## src/rtl/bpu_pkg.sv

```systemverilog
// Shared definitions for the branch prediction unit: 2-bit counter states,
// the table reset state and the default table depth.
package bpu_pkg;

  typedef enum logic [1:0] {
    SNT = 2'd0,
    WNT = 2'd1,
    WT  = 2'd2,
    ST  = 2'd3
  } bht_state_e;

  localparam bht_state_e BHT_RST           = WNT;
  localparam int         DEFAULT_BHT_DEPTH = 16;

endpackage

```

## src/rtl/branch_predict_unit_sat_counter2.sv

```systemverilog
// Next-state function of a 2-bit saturating counter: moves one step toward
// the resolved outcome and saturates at SNT and ST.
module sat_counter2
  import bpu_pkg::*;
(
  input  logic [1:0] state,
  input  logic       taken,
  output logic [1:0] next
);

  // Saturating next-state selection
  always_comb begin
    next = state;
    case (state)
      SNT:     next = taken ? WNT : SNT;
      WNT:     next = taken ? WT  : SNT;
      WT:      next = taken ? ST  : WNT;
      ST:      next = taken ? ST  : WT;
      default: next = state;
    endcase
  end

endmodule

```

## src/rtl/branch_predict_unit.sv

```systemverilog
// IF-stage branch predictor with ID-stage resolution: PC-indexed table of
// 2-bit counters, misprediction recovery and saturating event counters.
module branch_predict_unit
  import bpu_pkg::*;
#(
  parameter int BHT_DEPTH = DEFAULT_BHT_DEPTH,
  parameter int CNT_W     = 16
) (
  input  logic             clk,
  input  logic             rst,
  input  logic             stall_i,
  input  logic             IF_branch_i,
  input  logic [31:0]      IF_PC_i,
  output logic             pred_taken_o,
  input  logic             ID_taken_i,
  input  logic [31:0]      ID_PC_imm_i,
  input  logic [31:0]      ID_PC_plus_i,
  output logic             miss_o,
  output logic [31:0]      PC_branch_o,
  output logic [CNT_W-1:0] branch_cnt_o,
  output logic [CNT_W-1:0] miss_cnt_o
);

  localparam int IDX_W = $clog2(BHT_DEPTH);

  logic [BHT_DEPTH-1:0][1:0] bht_r;
  logic [IDX_W-1:0]          if_idx_s;
  logic                      valid_r;
  logic                      pred_r;
  logic [IDX_W-1:0]          idx_r;
  logic                      resolve_s;
  logic [1:0]                bht_next_s;
  logic [CNT_W-1:0]          branch_cnt_r;
  logic [CNT_W-1:0]          miss_cnt_r;
  logic                      unused_s;

  assign if_idx_s     = IF_PC_i[IDX_W+1:2];
  assign unused_s     = ^{IF_PC_i[31:IDX_W+2], IF_PC_i[1:0]};

  // Reads the pre-update table, so same-cycle training is not forwarded.
  assign pred_taken_o = IF_branch_i & bht_r[if_idx_s][1];

  assign resolve_s    = valid_r & ~stall_i;
  assign miss_o       = resolve_s & (pred_r ^ ID_taken_i);
  assign PC_branch_o  = ID_taken_i ? ID_PC_imm_i : ID_PC_plus_i;
  assign branch_cnt_o = branch_cnt_r;
  assign miss_cnt_o   = miss_cnt_r;

  sat_counter2 u_sat (
    .state (bht_r[idx_r]),
    .taken (ID_taken_i),
    .next  (bht_next_s)
  );

  // Table entries are individual flops so each resets asynchronously
  for (genvar g = 0; g < BHT_DEPTH; g++) begin : g_bht
    always_ff @(posedge clk or posedge rst) begin
      if (rst) begin
        bht_r[g] <= BHT_RST;
      end else if (resolve_s && (idx_r == IDX_W'(g))) begin
        bht_r[g] <= bht_next_s;
      end else begin
        bht_r[g] <= bht_r[g];
      end
    end
  end

  // In-flight prediction carried from IF to ID; a miss squashes the IF slot
  always_ff @(posedge clk or posedge rst) begin
    if (rst) begin
      valid_r <= 1'b0;
      pred_r  <= 1'b0;
      idx_r   <= '0;
    end else if (stall_i) begin
      valid_r <= valid_r;
      pred_r  <= pred_r;
      idx_r   <= idx_r;
    end else if (miss_o) begin
      valid_r <= 1'b0;
      pred_r  <= pred_r;
      idx_r   <= idx_r;
    end else begin
      valid_r <= IF_branch_i;
      pred_r  <= pred_taken_o;
      idx_r   <= if_idx_s;
    end
  end

  // Saturating performance counters
  always_ff @(posedge clk or posedge rst) begin
    if (rst) begin
      branch_cnt_r <= '0;
      miss_cnt_r   <= '0;
    end else begin
      if (resolve_s && (branch_cnt_r != {CNT_W{1'b1}})) begin
        branch_cnt_r <= branch_cnt_r + CNT_W'(1);
      end else begin
        branch_cnt_r <= branch_cnt_r;
      end
      if (miss_o && (miss_cnt_r != {CNT_W{1'b1}})) begin
        miss_cnt_r <= miss_cnt_r + CNT_W'(1);
      end else begin
        miss_cnt_r <= miss_cnt_r;
      end
    end
  end

endmodule

```

## config.mk

```make
export PLATFORM = asap7
export DESIGN_NAME = branch_predict_unit
export DESIGN_NICKNAME = d
export VERILOG_FILES = /design/src/rtl/bpu_pkg.sv /design/src/rtl/branch_predict_unit_sat_counter2.sv /design/src/rtl/branch_predict_unit.sv
export SDC_FILE = /design/constraint.sdc
export NUM_CORES = 1
export LEC_CHECK = 0
export BUFFER_PORTS_ARGS = -buffer_cell BUFx2_ASAP7_75t_R
export CORE_MARGIN = 1
export CORE_UTILIZATION = 55
export CORNER = TC
export CTS_CLUSTER_SIZE = 8
export DETAILED_ROUTE_END_ITERATION = 16
export PLACE_DENSITY_LB_ADDON = 0.08
export SYNTH_ARGS = -nofsm -noshare
export SYNTH_HDL_FRONTEND = slang
export SYNTH_SLANG_ARGS = --single-unit
```

## constraint.sdc

```tcl
# times in ps, capacitances in fF
create_clock -name clk -period 600 [get_ports clk]
set_input_delay 60 -clock clk [delete_from_list [all_inputs] [get_ports clk]]
set_output_delay 60 -clock clk [all_outputs]
set_load 2 [all_outputs]
```

==> summary.md, run 1 <==
| Metric | Value |
|---|---|
| Xor/xnor share of the synthesized area | `0.05593` |
| Final instance area | `78.72 µm²` |
| Post-place setup slack | `223.1 ps` |
| Layout net count | `787` |
| Fmax | `2605 MHz` |
| Compound-Gate Fraction of Synth Area | `0.1947` |
| Crit-path cells | `INVx1 -> OA211x2 -> OA33x2 -> NAND2x1 -> AO21x1 -> OA21x2` |
| Post-Syn Area | `63.35 µm²` |
| Max_slew headroom | `0.2608` |
| Unrepaired setup endpoints after global routing | `false` |
| Iteration-0 DRC count of the detailed router | `145` |
| Final Util | `0.6992` |
| Max-Cap Viols | `0` |
| DR vias | `5020` |
| Max VDD drop | `3082 µV` |
| Area share of and/or/nand/nor cells after synthesis | `0.2562` |
| Pin count of the biggest net entering global routing | `51` |
| Max Slew Vio Count | `0` |
| Largest family of logic cells by synthesized area | `simple AND/OR/NAND/NOR gates` |
| Row cnt | `39` |
| Syn Area/Cell | `0.1298 µm²` |
| Routability congestion estimate | `0.6219` |
| Slowest CP cell | `DFFASRHQNx1` |
| FF-to-FF Start | `idx_r[0]$_DFFE_PP0P_` |
| Chip width | `12.73 µm` |
| Status | `finished, final reports clean` |
| Clk pin slew, worst setup/hold paths | `21 ps` |
| Worst slew pin tran | `236.5 ps` |
| Final period util | `0.6397` |
| Yosys reg bits | `70` |
| Clock buffer depth | `2` |
| Reg area | `26.54 µm²` |
| # IOs | `167` |
| Yosys warnings | `1` |
| Crit path largest cell delay | `92 ps` |
| Critical path class | `reg -> reg` |
| Diode count | `0` |
| Startpoint types | `flop` |
| Primary FF master, synth | `DFFASRHQNx1` |
| Placed Area | `77.20 µm²` |
| Fraction of layout instances using a drive strength above 1 | `0.4419` |
| Resized cells post-CTS | `0` |
| Multi-input logic area | `32.11 µm²` |
| CTS tree | `built` |
| DP Wirelength | `1.054 mm` |
| Setup TNS | `0 ps` |
| Total grt overflow | `0` |
| Num CTS Buffers | `9` |
| Maximum fanout along the worst path | `16` |
| Synthesis-to-layout area growth | `24.26%` |
| Adder-cell area share of the yosys netlist | `0` |
| Fin cells | `766` |
| IO buf count | `138` |
| GRT Util Overall | `0.1030` |
| Routed vias/inst | `6.554` |
| Drt drc | `0` |
| Die area | `162.1 µm²` |
| Gate power share | `0.418` |
| H-tree depth reported by CTS | `3` |
| CP Launch Point | `idx_r[0]$_DFFE_PP0P_` |
| Fill count | `680` |
| Post-CTS Setup Inserts | `0` |
| Internal Power | `0.3492 mW` |
| Fin crit period | `383.8 ps` |
| Power Dens Cells | `6813 nW/µm²` |
| Post-CTS Hold Buffers | `0` |
| HP Start | `IF_PC_i[5]` |
| Latest clock arrival within the worst-skew pair | `62 ps` |
| Leak | `57.05 nW` |
| Crit path arrival time | `426 ps` |
| Netlist cell types | `22` |
| FFs w/ async S/R, synth | `1.000` |
| Final WL | `1.365 mm` |
| Clock sink total | `70` |
| Final Skew | `4.499 ps` |
| CORE AREA | `112.6 µm²` |
| Switching Share | `0.3487` |
| DR WL/cell | `1.782 µm` |
| Antenna-violating nets left | `0` |
| Die extent in y | `12.73 µm` |
| Critical Path RT | `643 ps` |
| Vias in the first global route | `4680` |
| Hold Path Class | `in -> reg` |
| CP Capture Type | `flop` |
| Initial Util | `0.5627` |
| Final Hold Vio Count | `0` |
| P_sw | `0.1870 mW` |
| Gate Count Post-Synth | `488` |
| Root buf cell | `BUFx4` |
| First-pass GRT wire length | `2.201 mm` |
| Register share of total power | `0.418` |
| Setup ws final | `216.2 ps` |
| Clock share of power | `0.164` |
| Drt pass-1 iters | `4` |
| # setup viols final | `0` |
| Dpl cells | `753` |
| Sequential element share of the synthesized area | `0.4189` |
==> critical path, delay by kind of cell, from the launching register on <==
family | cells | cell delay, ps
flops | 1 | 92
simple gates | 1 | 15
compound gates | 4 | 203
buf+inv | 1 | 52
==> path summary, 6_finish.rpt <==
kind	end	slack, ps	depth (start not counted)
worst max-delay path	bht_r[28]$_DFFE_PP1P_	216	6
worst min-delay path	idx_r[3]$_DFFE_PP0P_	23	2
worst max register to register	bht_r[28]$_DFFE_PP1P_	216	6
worst min register to register	branch_cnt_o[15]$_DFFE_PP0P_	59	1
max in group asynchronous	bht_r[4]$_DFFE_PP1P_	400	3
min in group asynchronous	miss_cnt_o[3]$_DFFE_PP0P_	43	2
==> synth_stat cells, types with 5 or more instances <==
| master | number | share of area |
|---|---|---|
| NAND2x1 | 57 | 0.079 |
| XNOR2x2 | 21 | 0.053 |
| OR2x2 | 10 | 0.014 |
| BUFx2 | 20 | 0.023 |
| DFFASRHQNx1 | 70 | 0.42 |
| OR3x1 | 20 | 0.028 |
| INVx1 | 68 | 0.047 |
| OAI21x1 | 7 | 0.013 |
| NOR2x1 | 11 | 0.015 |
| OA211x2 | 24 | 0.044 |
| OR4x1 | 6 | 0.0097 |
| OA21x2 | 26 | 0.042 |
| AND3x1 | 7 | 0.0097 |
| AND2x2 | 65 | 0.090 |
| OR5x1 | 5 | 0.0092 |
| AO21x1 | 61 | 0.084 |
==> power groups by stage <==
stage                     Sequential, mW  Combinational [mW]  Clock [mW]
after floorplan                    0.221               0.186           0
after global placement             0.227               0.221           0
after detailed placement           0.227               0.223           0
after CTS                          0.224               0.224      0.0893
after global routing               0.227               0.236      0.0929
final                              0.224               0.224      0.0880
==> per-stage QoR <==
stage	hold WS (ps)	total power, mW
after detailed placement	59.84	0.4508
final	23.28	0.5363
after CTS	22.03	0.5377
after global placement	60.25	0.4475
after floorplan	56.51	0.4069
after global routing	20.00	0.5564
==> cell families (layout without fill, tap and decap cells) <==
| group | after synthesis | count (layout) |
|---|---|---|
| buffers and inverters | 90 | 221 |
| flip-flops | 70 | 70 |
| XOR/XNOR | 22 | 22 |
| AO/OA/AOI/OAI | 123 | 123 |
| other | 1 | 70 |
| AND/OR/NAND/NOR | 182 | 182 |
==> state kept, by name, indices dropped and copies added, names as in the netlist <==
| signal | cells |
|---|---|
| bht_r | 32 |
| branch_cnt_o | 16 |
| miss_cnt_o | 16 |
| idx_r | 4 |
| pred_r | 1 |
| valid_r | 1 |
==> area by class of cell <==
type,count,share of cell area
multi-input cells,327,0.4079
flip-flops and latches,70,0.3371
repair buffers,140,0.1300
tie cells,70,0.03890
inverters,68,0.03797
well taps,78,0.02889
clock buffers,12,0.01834
clock inverters,1,0.0009261
==> routing by layer <==
layer,global-route usage,up-vias,routed length (µm)
M7,0,-,0
M6,0,0,0
M5,0.04261,0,79
M4,0.03076,98,137
M3,0.2042,372,666
M2,0.2297,2638,481
M1,-,1912,-
==> placed cells by master (no fill, tap or decap), types with 4 or more instances in the layout <==
cell and n:
NOR2x1 11, OA33x2 4, AO21x1 61, XNOR2x2 21, OR4x1 6, OR3x1 20
AND3x1 7, OR5x1 5, OA211x2 24, BUFx2 138, DFFASRHQNx1 70, TIEHIx1 70
OAI21x1 7, OA21x2 26, NAND2x1 57, AND2x2 65, BUFx4 9, INVx1 67
OR2x2 10
(Power assumes the default switching activity.)
==> inputs of run 2 (changes only) <==
Settings changed: CORE_UTILIZATION 55 to 47.
Clock period 600 ps to 350 ps, I/O delays scaled along.
==> summary.md, run 2 (synthesis results as in run 1) <==
| Metric | Value |
|---|---|
| Max Slew Vio Count | `0 (unchanged)` |
| Antenna-violating nets left | `0 (unchanged)` |
| Crit path largest cell delay | `68 ps (was 92 ps)` |
| Slowest CP cell | `DFFASRHQNx1 (unchanged)` |
| Fin crit period | `324.1 ps (was 383.8 ps)` |
| Worst reg2reg path endpoint | `miss_cnt_o[12]$_DFFE_PP0P_ (was bht_r[28]$_DFFE_PP1P_)` |
| Layout net count | `804 (was 787)` |
| Total grt overflow | `0 (unchanged)` |
| Routed vias/inst | `6.346 (was 6.554)` |
| IO buf count | `138 (unchanged)` |
| Top cell by count, worst path | `OR3x1` |
| Die extent in y | `13.61 µm (was 12.73 µm)` |
| Max reg flops | `32 (unchanged)` |
| Routability congestion estimate | `0.6164 (was 0.6219)` |
| CP delay by family, top | `simple AND/OR/NAND/NOR gates (was compound AO/OA/AOI/OAI gates)` |
| Setup ws final | `25.89 ps (was 216.2 ps)` |
| Status | `finished, final reports clean (unchanged)` |
| Clock buffer depth | `2 (unchanged)` |
| Initial Util | `0.4834 (was 0.5627)` |
| Final Skew | `4.608 ps (was 4.499 ps)` |
| First-pass GRT wire length | `2.213 mm (was 2.201 mm)` |
| Bufs and invs on worst path | `0 (was 1)` |
| DP Wirelength | `1.081 mm (was 1.054 mm)` |
| Max_slew headroom | `0.5022 (was 0.2608)` |
| Clock sink total | `70 (unchanged)` |
| DR vias | `5026 (was 5020)` |
| Critical path depth in cells | `6 (unchanged)` |
| Crit-path cells | `OR4x1 -> OR5x1 -> OR3x1 -> OR3x1 -> OR3x1 -> XNOR2x1 (was INVx1 -> OA211x2 -> OA33x2 -> NAND2x1 -> AO21x1 -> OA21x2)` |
| Max-Cap Viols | `0 (unchanged)` |
| Worst slew pin tran | `159.3 ps (was 236.5 ps)` |
| CP Capture Type | `flop (unchanged)` |
| Post-place setup slack | `18.58 ps (was 223.1 ps)` |
| Flop2flop setup slack | `26 ps (was 216 ps)` |
| Drt drc | `0 (unchanged)` |
| Critical Path RT | `395 ps (was 643 ps)` |
| Crit path arrival time | `369 ps (was 426 ps)` |
| Register share of total power | `0.392 (was 0.418)` |
| Row cnt | `42 (was 39)` |
| Fin cells | `792 (was 766)` |
| Diode count | `0 (unchanged)` |
| Final Power | `0.9530 mW (was 0.5363 mW)` |
| GRT Util Overall | `0.09454 (was 0.1030)` |
| Power Dens Cells | `11810 nW/µm² (was 6813 nW/µm²)` |
| Clock share of power | `0.175 (was 0.164)` |
| # IOs | `167 (unchanged)` |
| H-tree depth reported by CTS | `3 (unchanged)` |
| Iteration-0 DRC count of the detailed router | `107 (was 145)` |
| Chip width | `13.61 µm (was 12.73 µm)` |
| Setup TNS | `0 ps (unchanged)` |
| Fill count | `727 (was 680)` |
| R2R depth | `6 (unchanged)` |
| Switching Share | `0.3510 (was 0.3487)` |
| Drt pass-1 iters | `4 (unchanged)` |
| Startpoint types | `flop (unchanged)` |
| Final period util | `0.9260 (was 0.6397)` |
| Max VDD drop | `4661 µV (was 3082 µV)` |
| Dpl cells | `772 (was 753)` |
| Reg with most FFs | `bht_r (unchanged)` |
| # setup viols final | `0 (unchanged)` |
| Leak | `59.42 nW (was 57.05 nW)` |
| Gate power share | `0.433 (was 0.418)` |
| CORE AREA | `131.0 µm² (was 112.6 µm²)` |
| CTS tree | `built (unchanged)` |
| Unrepaired setup endpoints after global routing | `false (unchanged)` |
| DR WL/cell | `1.746 µm (was 1.782 µm)` |
| Latest clock arrival within the worst-skew pair | `64 ps (was 62 ps)` |
| P_sw | `0.3345 mW (was 0.1870 mW)` |
| Pin count of the biggest net entering global routing | `37 (was 51)` |
| Final Hold Vio Count | `0 (unchanged)` |
| Root buf cell | `BUFx4 (unchanged)` |
| Most frequent cells in the layout | `142 x BUFx2, 70 x DFFASRHQNx1, 70 x TIEHIx1, 67 x INVx1, 65 x AND2x2 (was 138 x BUFx2, 70 x DFFASRHQNx1, 70 x TIEHIx1, 67 x INVx1, 65 x AND2x2)` |
| Vias in the first global route | `4677 (was 4680)` |
| Fmax | `3085 MHz (was 2605 MHz)` |
| FF-to-FF Start | `miss_cnt_o[2]$_DFFE_PP0P_ (was idx_r[0]$_DFFE_PP0P_)` |
| Maximum fanout along the worst path | `4 (was 16)` |
| Hold Path Class | `in -> async (was in -> reg)` |
| Synthesis-to-layout area growth | `27.34% (was 24.26%)` |
| Die area | `185.2 µm² (was 162.1 µm²)` |
| Final WL | `1.383 mm (was 1.365 mm)` |
| Num CTS Buffers | `9 (unchanged)` |
| Fraction of layout instances using a drive strength above 1 | `0.4590 (was 0.4419)` |
| Clk pin slew, worst setup/hold paths | `23 ps (was 21 ps)` |
| Internal Power | `0.6185 mW (was 0.3492 mW)` |
| Commonest non-fill, non-tap cell in the layout | `BUFx2 (unchanged)` |
| Critical path class | `reg -> reg (unchanged)` |
-- run 2: cell count changes in the layout (fill, tap and decap cells not counted), sizes merged --
cell / before / now
INV: 69 / 72
BUF: 152 / 169
-- run 2: worst max path at each step --
stage	startpoint	endpoint	slack, ps
2_1_floorplan	miss_cnt_o[1]$_DFFE_PP0P_	miss_cnt_o[12]$_DFFE_PP0P_	11
3_3_place_gp	idx_r[1]$_DFFE_PP0P_	bht_r[28]$_DFFE_PP1P_	17
3_5_place_dp	idx_r[1]$_DFFE_PP0P_	bht_r[4]$_DFFE_PP1P_	19
4_1_cts	idx_r[1]$_DFFE_PP0P_	bht_r[22]$_DFFE_PP1P_	13
5_1_grt	branch_cnt_o[3]$_DFFE_PP0P_	branch_cnt_o[4]$_DFFE_PP0P_	16
6_report	miss_cnt_o[2]$_DFFE_PP0P_	miss_cnt_o[12]$_DFFE_PP0P_	26
-- run 2: area by class of cell --
type / instances / area, µm² / share of cell area
Sequential cell: 70 / 26.54 / 0.3289
Clock inverter: 4 / 0.3499 / 0.004338
Clock buffer: 12 / 1.443 / 0.01789
Inverter: 68 / 2.989 / 0.03705
Tap cell: 84 / 2.449 / 0.03036
Timing Repair Buffer: 157 / 11.72 / 0.1453
Multi-Input combinational cell: 327 / 32.12 / 0.3982
Tie cell: 70 / 3.062 / 0.03795
-- run 2: layer usage --
layer / global-route usage / up-vias / wire length, µm
M1: - / 1949 / -
M2: 0.2140 / 2668 / 515
M3: 0.1817 / 322 / 644
M4: 0.02646 / 84 / 145
M5: 0.04433 / 3 / 76
M6: 0 / 0 / 1
M7: 0 / - / 0
-- run 2: repair_timing --
item / 4_1_cts / 5_1_grt
hold buffers: 4 / 0
setup endpoints to repair: 0 / 12
setup buffers: 0 / 0
gates resized for setup: 0 / 1
endpoints found under the hold margin: 4 / 0
-- run 2: stage by stage --
stage,instance area (µm²),hold slack (ps),utilization
2_1_floorplan,66.37,42.90,-
3_3_place_gp,78.57,60.05,0.5996
3_5_place_dp,78.57,58.98,0.5996
4_1_cts,80.66,3.076,0.6155
5_1_grt,80.67,3.208,0.6156
6_report,80.67,4.442,0.6156
-- run 2: power by group through the flow --
stage                     Combinational, mW  Clock [mW]  Sequential [mW]
after CTS                             0.414       0.170            0.374
after floorplan                       0.319           0            0.379
after global routing                  0.435       0.177            0.380
after global placement                0.409           0            0.379
after detailed placement              0.412           0            0.381
final                                 0.413       0.167            0.373
-- run 2: worst reg2reg max path, delay by kind of cell, from the launching register on --
| kind | cells | stage delay [ps] |
|---|---|---|
| xor gates and xnor gates | 1 | 15 |
| DFF | 1 | 68 |
| and+or+nand+nor | 5 | 221 |
==> inputs of run 3 (changes only) <==
Settings changed: ABC_AREA from default to 1, CORE_UTILIZATION 47 to 49.
==> summary.md, run 3 <==
| Metric | Value |
|---|---|
| CP Capture Type | `output port (was flop)` |
| R2R depth | `8 (was 6)` |
| Chip width | `14.16 µm (was 13.61 µm)` |
| Startpoint types | `flop (unchanged)` |
| Setup TNS | `0 ps (unchanged)` |
| Synthesis-to-layout area growth | `23.05% (was 27.34%)` |
| Leading area contributor after synthesis | `DFFASRHQNx1 (unchanged)` |
| Synth top area cells | `DFFASRHQNx1 37%, NOR2x1 9.9%, AOI21x1 7.6% (was DFFASRHQNx1 42%, AND2x2 9.0%, AO21x1 8.4%)` |
| Vias in the first global route | `5208 (was 4677)` |
| Dpl cells | `859 (was 772)` |
| Syn Area/Cell | `0.1273 µm² (was 0.1298 µm²)` |
| Reg with most FFs | `bht_r (unchanged)` |
| Row cnt | `44 (was 42)` |
| Maximum fanout along the worst path | `8 (was 4)` |
| # IOs | `167 (unchanged)` |
| Compound-Gate Fraction of Synth Area | `0.2168 (was 0.1947)` |
| Fill count | `838 (was 727)` |
| Die extent in y | `14.16 µm (was 13.61 µm)` |
| Adder-cell area share of the yosys netlist | `0 (unchanged)` |
| Reg area | `26.54 µm² (unchanged)` |
| Final period util | `0.9190 (was 0.9260)` |
| Final WL | `1.541 mm (was 1.383 mm)` |
| Gate Count Post-Synth | `569 (was 488)` |
| Commonest cells in the netlist | `82 x INVx1, 82 x NOR2x1, 70 x DFFASRHQNx1 (was 70 x DFFASRHQNx1, 68 x INVx1, 65 x AND2x2)` |
| Clock buffer depth | `2 (unchanged)` |
| First-pass GRT wire length | `2.448 mm (was 2.213 mm)` |
| Post-CTS Setup Inserts | `0 (unchanged)` |
| Antenna-violating nets left | `0 (unchanged)` |
| Clock sink total | `70 (unchanged)` |
| Final Hold Vio Count | `0 (unchanged)` |
| Fin cells | `877 (was 792)` |
| Max VDD drop | `2266 µV (was 4661 µV)` |
| Most frequent cells in the layout | `141 x BUFx2, 82 x NOR2x1, 81 x INVx1, 70 x DFFASRHQNx1, 70 x TIEHIx1 (was 142 x BUFx2, 70 x DFFASRHQNx1, 70 x TIEHIx1, 67 x INVx1, 65 x AND2x2)` |
| Yosys warnings | `1 (unchanged)` |
| Crit path arrival time | `287 ps (was 369 ps)` |
| Hold Path Class | `in -> reg (was in -> async)` |
| Initial Util | `0.5040 (was 0.4834)` |
| Commonest non-fill, non-tap cell in the layout | `BUFx2 (unchanged)` |
| Yosys reg bits | `70 (unchanged)` |
| Setup ws final | `28.35 ps (was 25.89 ps)` |
| Critical Path RT | `315 ps (was 395 ps)` |
| Netlist cell types | `29 (was 22)` |
| Post-Syn Area | `72.42 µm² (was 63.35 µm²)` |
| IO buf count | `138 (unchanged)` |
| CTS tree | `built (unchanged)` |
| Routed vias/inst | `6.332 (was 6.346)` |
| Worst reg2reg path endpoint | `bht_r[21]$_DFFE_PP0P_ (was miss_cnt_o[12]$_DFFE_PP0P_)` |
| Latest clock arrival within the worst-skew pair | `64 ps (about the same)` |
| DR WL/cell | `1.757 µm (was 1.746 µm)` |
| Placed Area | `87.39 µm² (was 78.57 µm²)` |
| CORE AREA | `143.7 µm² (was 131.0 µm²)` |
| Drt pass-1 iters | `4 (unchanged)` |
| Primary FF master, synth | `DFFASRHQNx1 (unchanged)` |
| Yosys top cell area share | `0.3664 (was 0.4189)` |
| Flop2flop setup slack | `29 ps (was 26 ps)` |
| Hold Path Sink | `idx_r[2]$_DFFE_PP0P_` |
| Critical path class | `reg -> out (was reg -> reg)` |
| DR vias | `5553 (was 5026)` |
| Unrepaired setup endpoints after global routing | `false (unchanged)` |
| Max Slew Vio Count | `0 (unchanged)` |
| Drt drc | `0 (unchanged)` |
| Clk pin slew, worst setup/hold paths | `24 ps (was 23 ps)` |
| Largest family of logic cells by synthesized area | `simple AND/OR/NAND/NOR gates (unchanged)` |
| Routability congestion estimate | `0.5980 (was 0.6164)` |
| Fraction of layout instances using a drive strength above 1 | `0.3245 (was 0.4590)` |
| Num CTS Buffers | `9 (unchanged)` |
| Fmax | `3109 MHz (was 3085 MHz)` |
| DR WL M3 | `729 µm (was 644 µm)` |
| WHS Path Cells | `3` |
| Power Dens Cells | `10930 nW/µm² (was 11810 nW/µm²)` |
| Wl on M2 | `550 µm (was 515 µm)` |
| FFs w/ async S/R, synth | `1.000 (unchanged)` |
| Root buf cell | `BUFx4 (unchanged)` |
| Die area | `200.4 µm² (was 185.2 µm²)` |
| Xor/xnor share of the synthesized area | `0.05315 (was 0.05593)` |
| Leak | `62.42 nW (was 59.42 nW)` |
| # setup viols final | `0 (unchanged)` |
| FF-to-FF Start | `idx_r[2]$_DFFE_PP0P_ (was miss_cnt_o[2]$_DFFE_PP0P_)` |
| Max reg flops | `32 (unchanged)` |
| GRT Util Overall | `0.09578 (was 0.09454)` |
| Final Power | `0.9744 mW (was 0.9530 mW)` |
| DP Wirelength | `1.236 mm (was 1.081 mm)` |
| Sequential element share of the synthesized area | `0.3664 (was 0.4189)` |
| Iteration-0 DRC count of the detailed router | `123 (was 107)` |
| Layout net count | `885 (was 804)` |
| H-tree depth reported by CTS | `3 (unchanged)` |
| Area share of and/or/nand/nor cells after synthesis | `0.2768 (was 0.2562)` |
| Pin count of the biggest net entering global routing | `35 (was 37)` |
| Final Util | `0.6201 (was 0.6156)` |
| HP Start | `IF_PC_i[4]` |
| Diode count | `0 (unchanged)` |
| Worst Hold Slack | `3.939 ps (was 4.442 ps)` |
| WL M4 | `148 µm (was 145 µm)` |
| Final Skew | `4.801 ps (was 4.608 ps)` |
| Total grt overflow | `0 (unchanged)` |
| Post-place setup slack | `29.43 ps (was 18.58 ps)` |
| Fin crit period | `321.7 ps (was 324.1 ps)` |
| Max-Cap Viols | `0 (unchanged)` |
| Worst slew pin tran | `138.2 ps (was 159.3 ps)` |
| Multi-input logic area | `39.60 µm² (was 32.12 µm²)` |
| Status | `finished, final reports clean (unchanged)` |
| Max_slew headroom | `0.5682 (was 0.5022)` |
| Final instance area | `89.11 µm² (was 80.67 µm²)` |
## run 3: final cells by class
cell class / count / area share
clock buffers: 11 / 0.01309
clock inverters: 5 / 0.004581
inverters: 89 / 0.04581
multi-input cells: 389 / 0.4444
flip-flops and latches: 70 / 0.2978
well taps: 88 / 0.02880
tie cells: 70 / 0.03436
repair buffers: 155 / 0.1312
## run 3: layer usage
metal	vias to the layer above	track usage	part of all wire
M1	2159	-	-
M2	2946	0.2123	0.36
M3	328	0.1899	0.47
M4	118	0.02739	0.096
M5	2	0.04035	0.073
M6	0	0	0
M7	-	0	0
## run 3: logic make-up after synthesis
kind of cell    count (synthesis)
xor+xnor                       24
buf+inv                       109
other cells                     1
flops                          70
compound gates                148
simple gates                  217
## run 3: repair_timing
action                    in CTS  in global routing
hold buffers                   2                  0
gates resized for setup        0                  0
hold endpoints to repair       8                  0
## run 3: worst max-delay path, cell delays in order (launching register included)
cell	delay [ps]
DFFASRHQNx1	71
NOR2x2	28
INVx2	28
OR3x1	55
INVx4	15
BUFx2	23
## run 3: where the power goes
group	leakage, nW	switching, mW	internal (mW)
Clock	1.84	0.0885	0.0650
Sequential	11.5	0.0625	0.301
Combinational	49.1	0.261	0.196
## run 3: worst max-delay path by stage
stage | cells after the start | start | slack (ps) | end
after floorplan | 1 | rst | 21 | bht_r[0]$_DFFE_PP1P_
after global placement | 11 | idx_r[0]$_DFFE_PP0P_ | 34 | bht_r[4]$_DFFE_PP1P_
after detailed placement | 10 | idx_r[0]$_DFFE_PP0P_ | 29 | bht_r[14]$_DFFE_PP1P_
after CTS | 5 | valid_r$_DFFE_PP0N_ | 25 | miss_o
after global routing | 5 | valid_r$_DFFE_PP0N_ | 12 | miss_o
final | 5 | valid_r$_DFFE_PP0N_ | 28 | miss_o
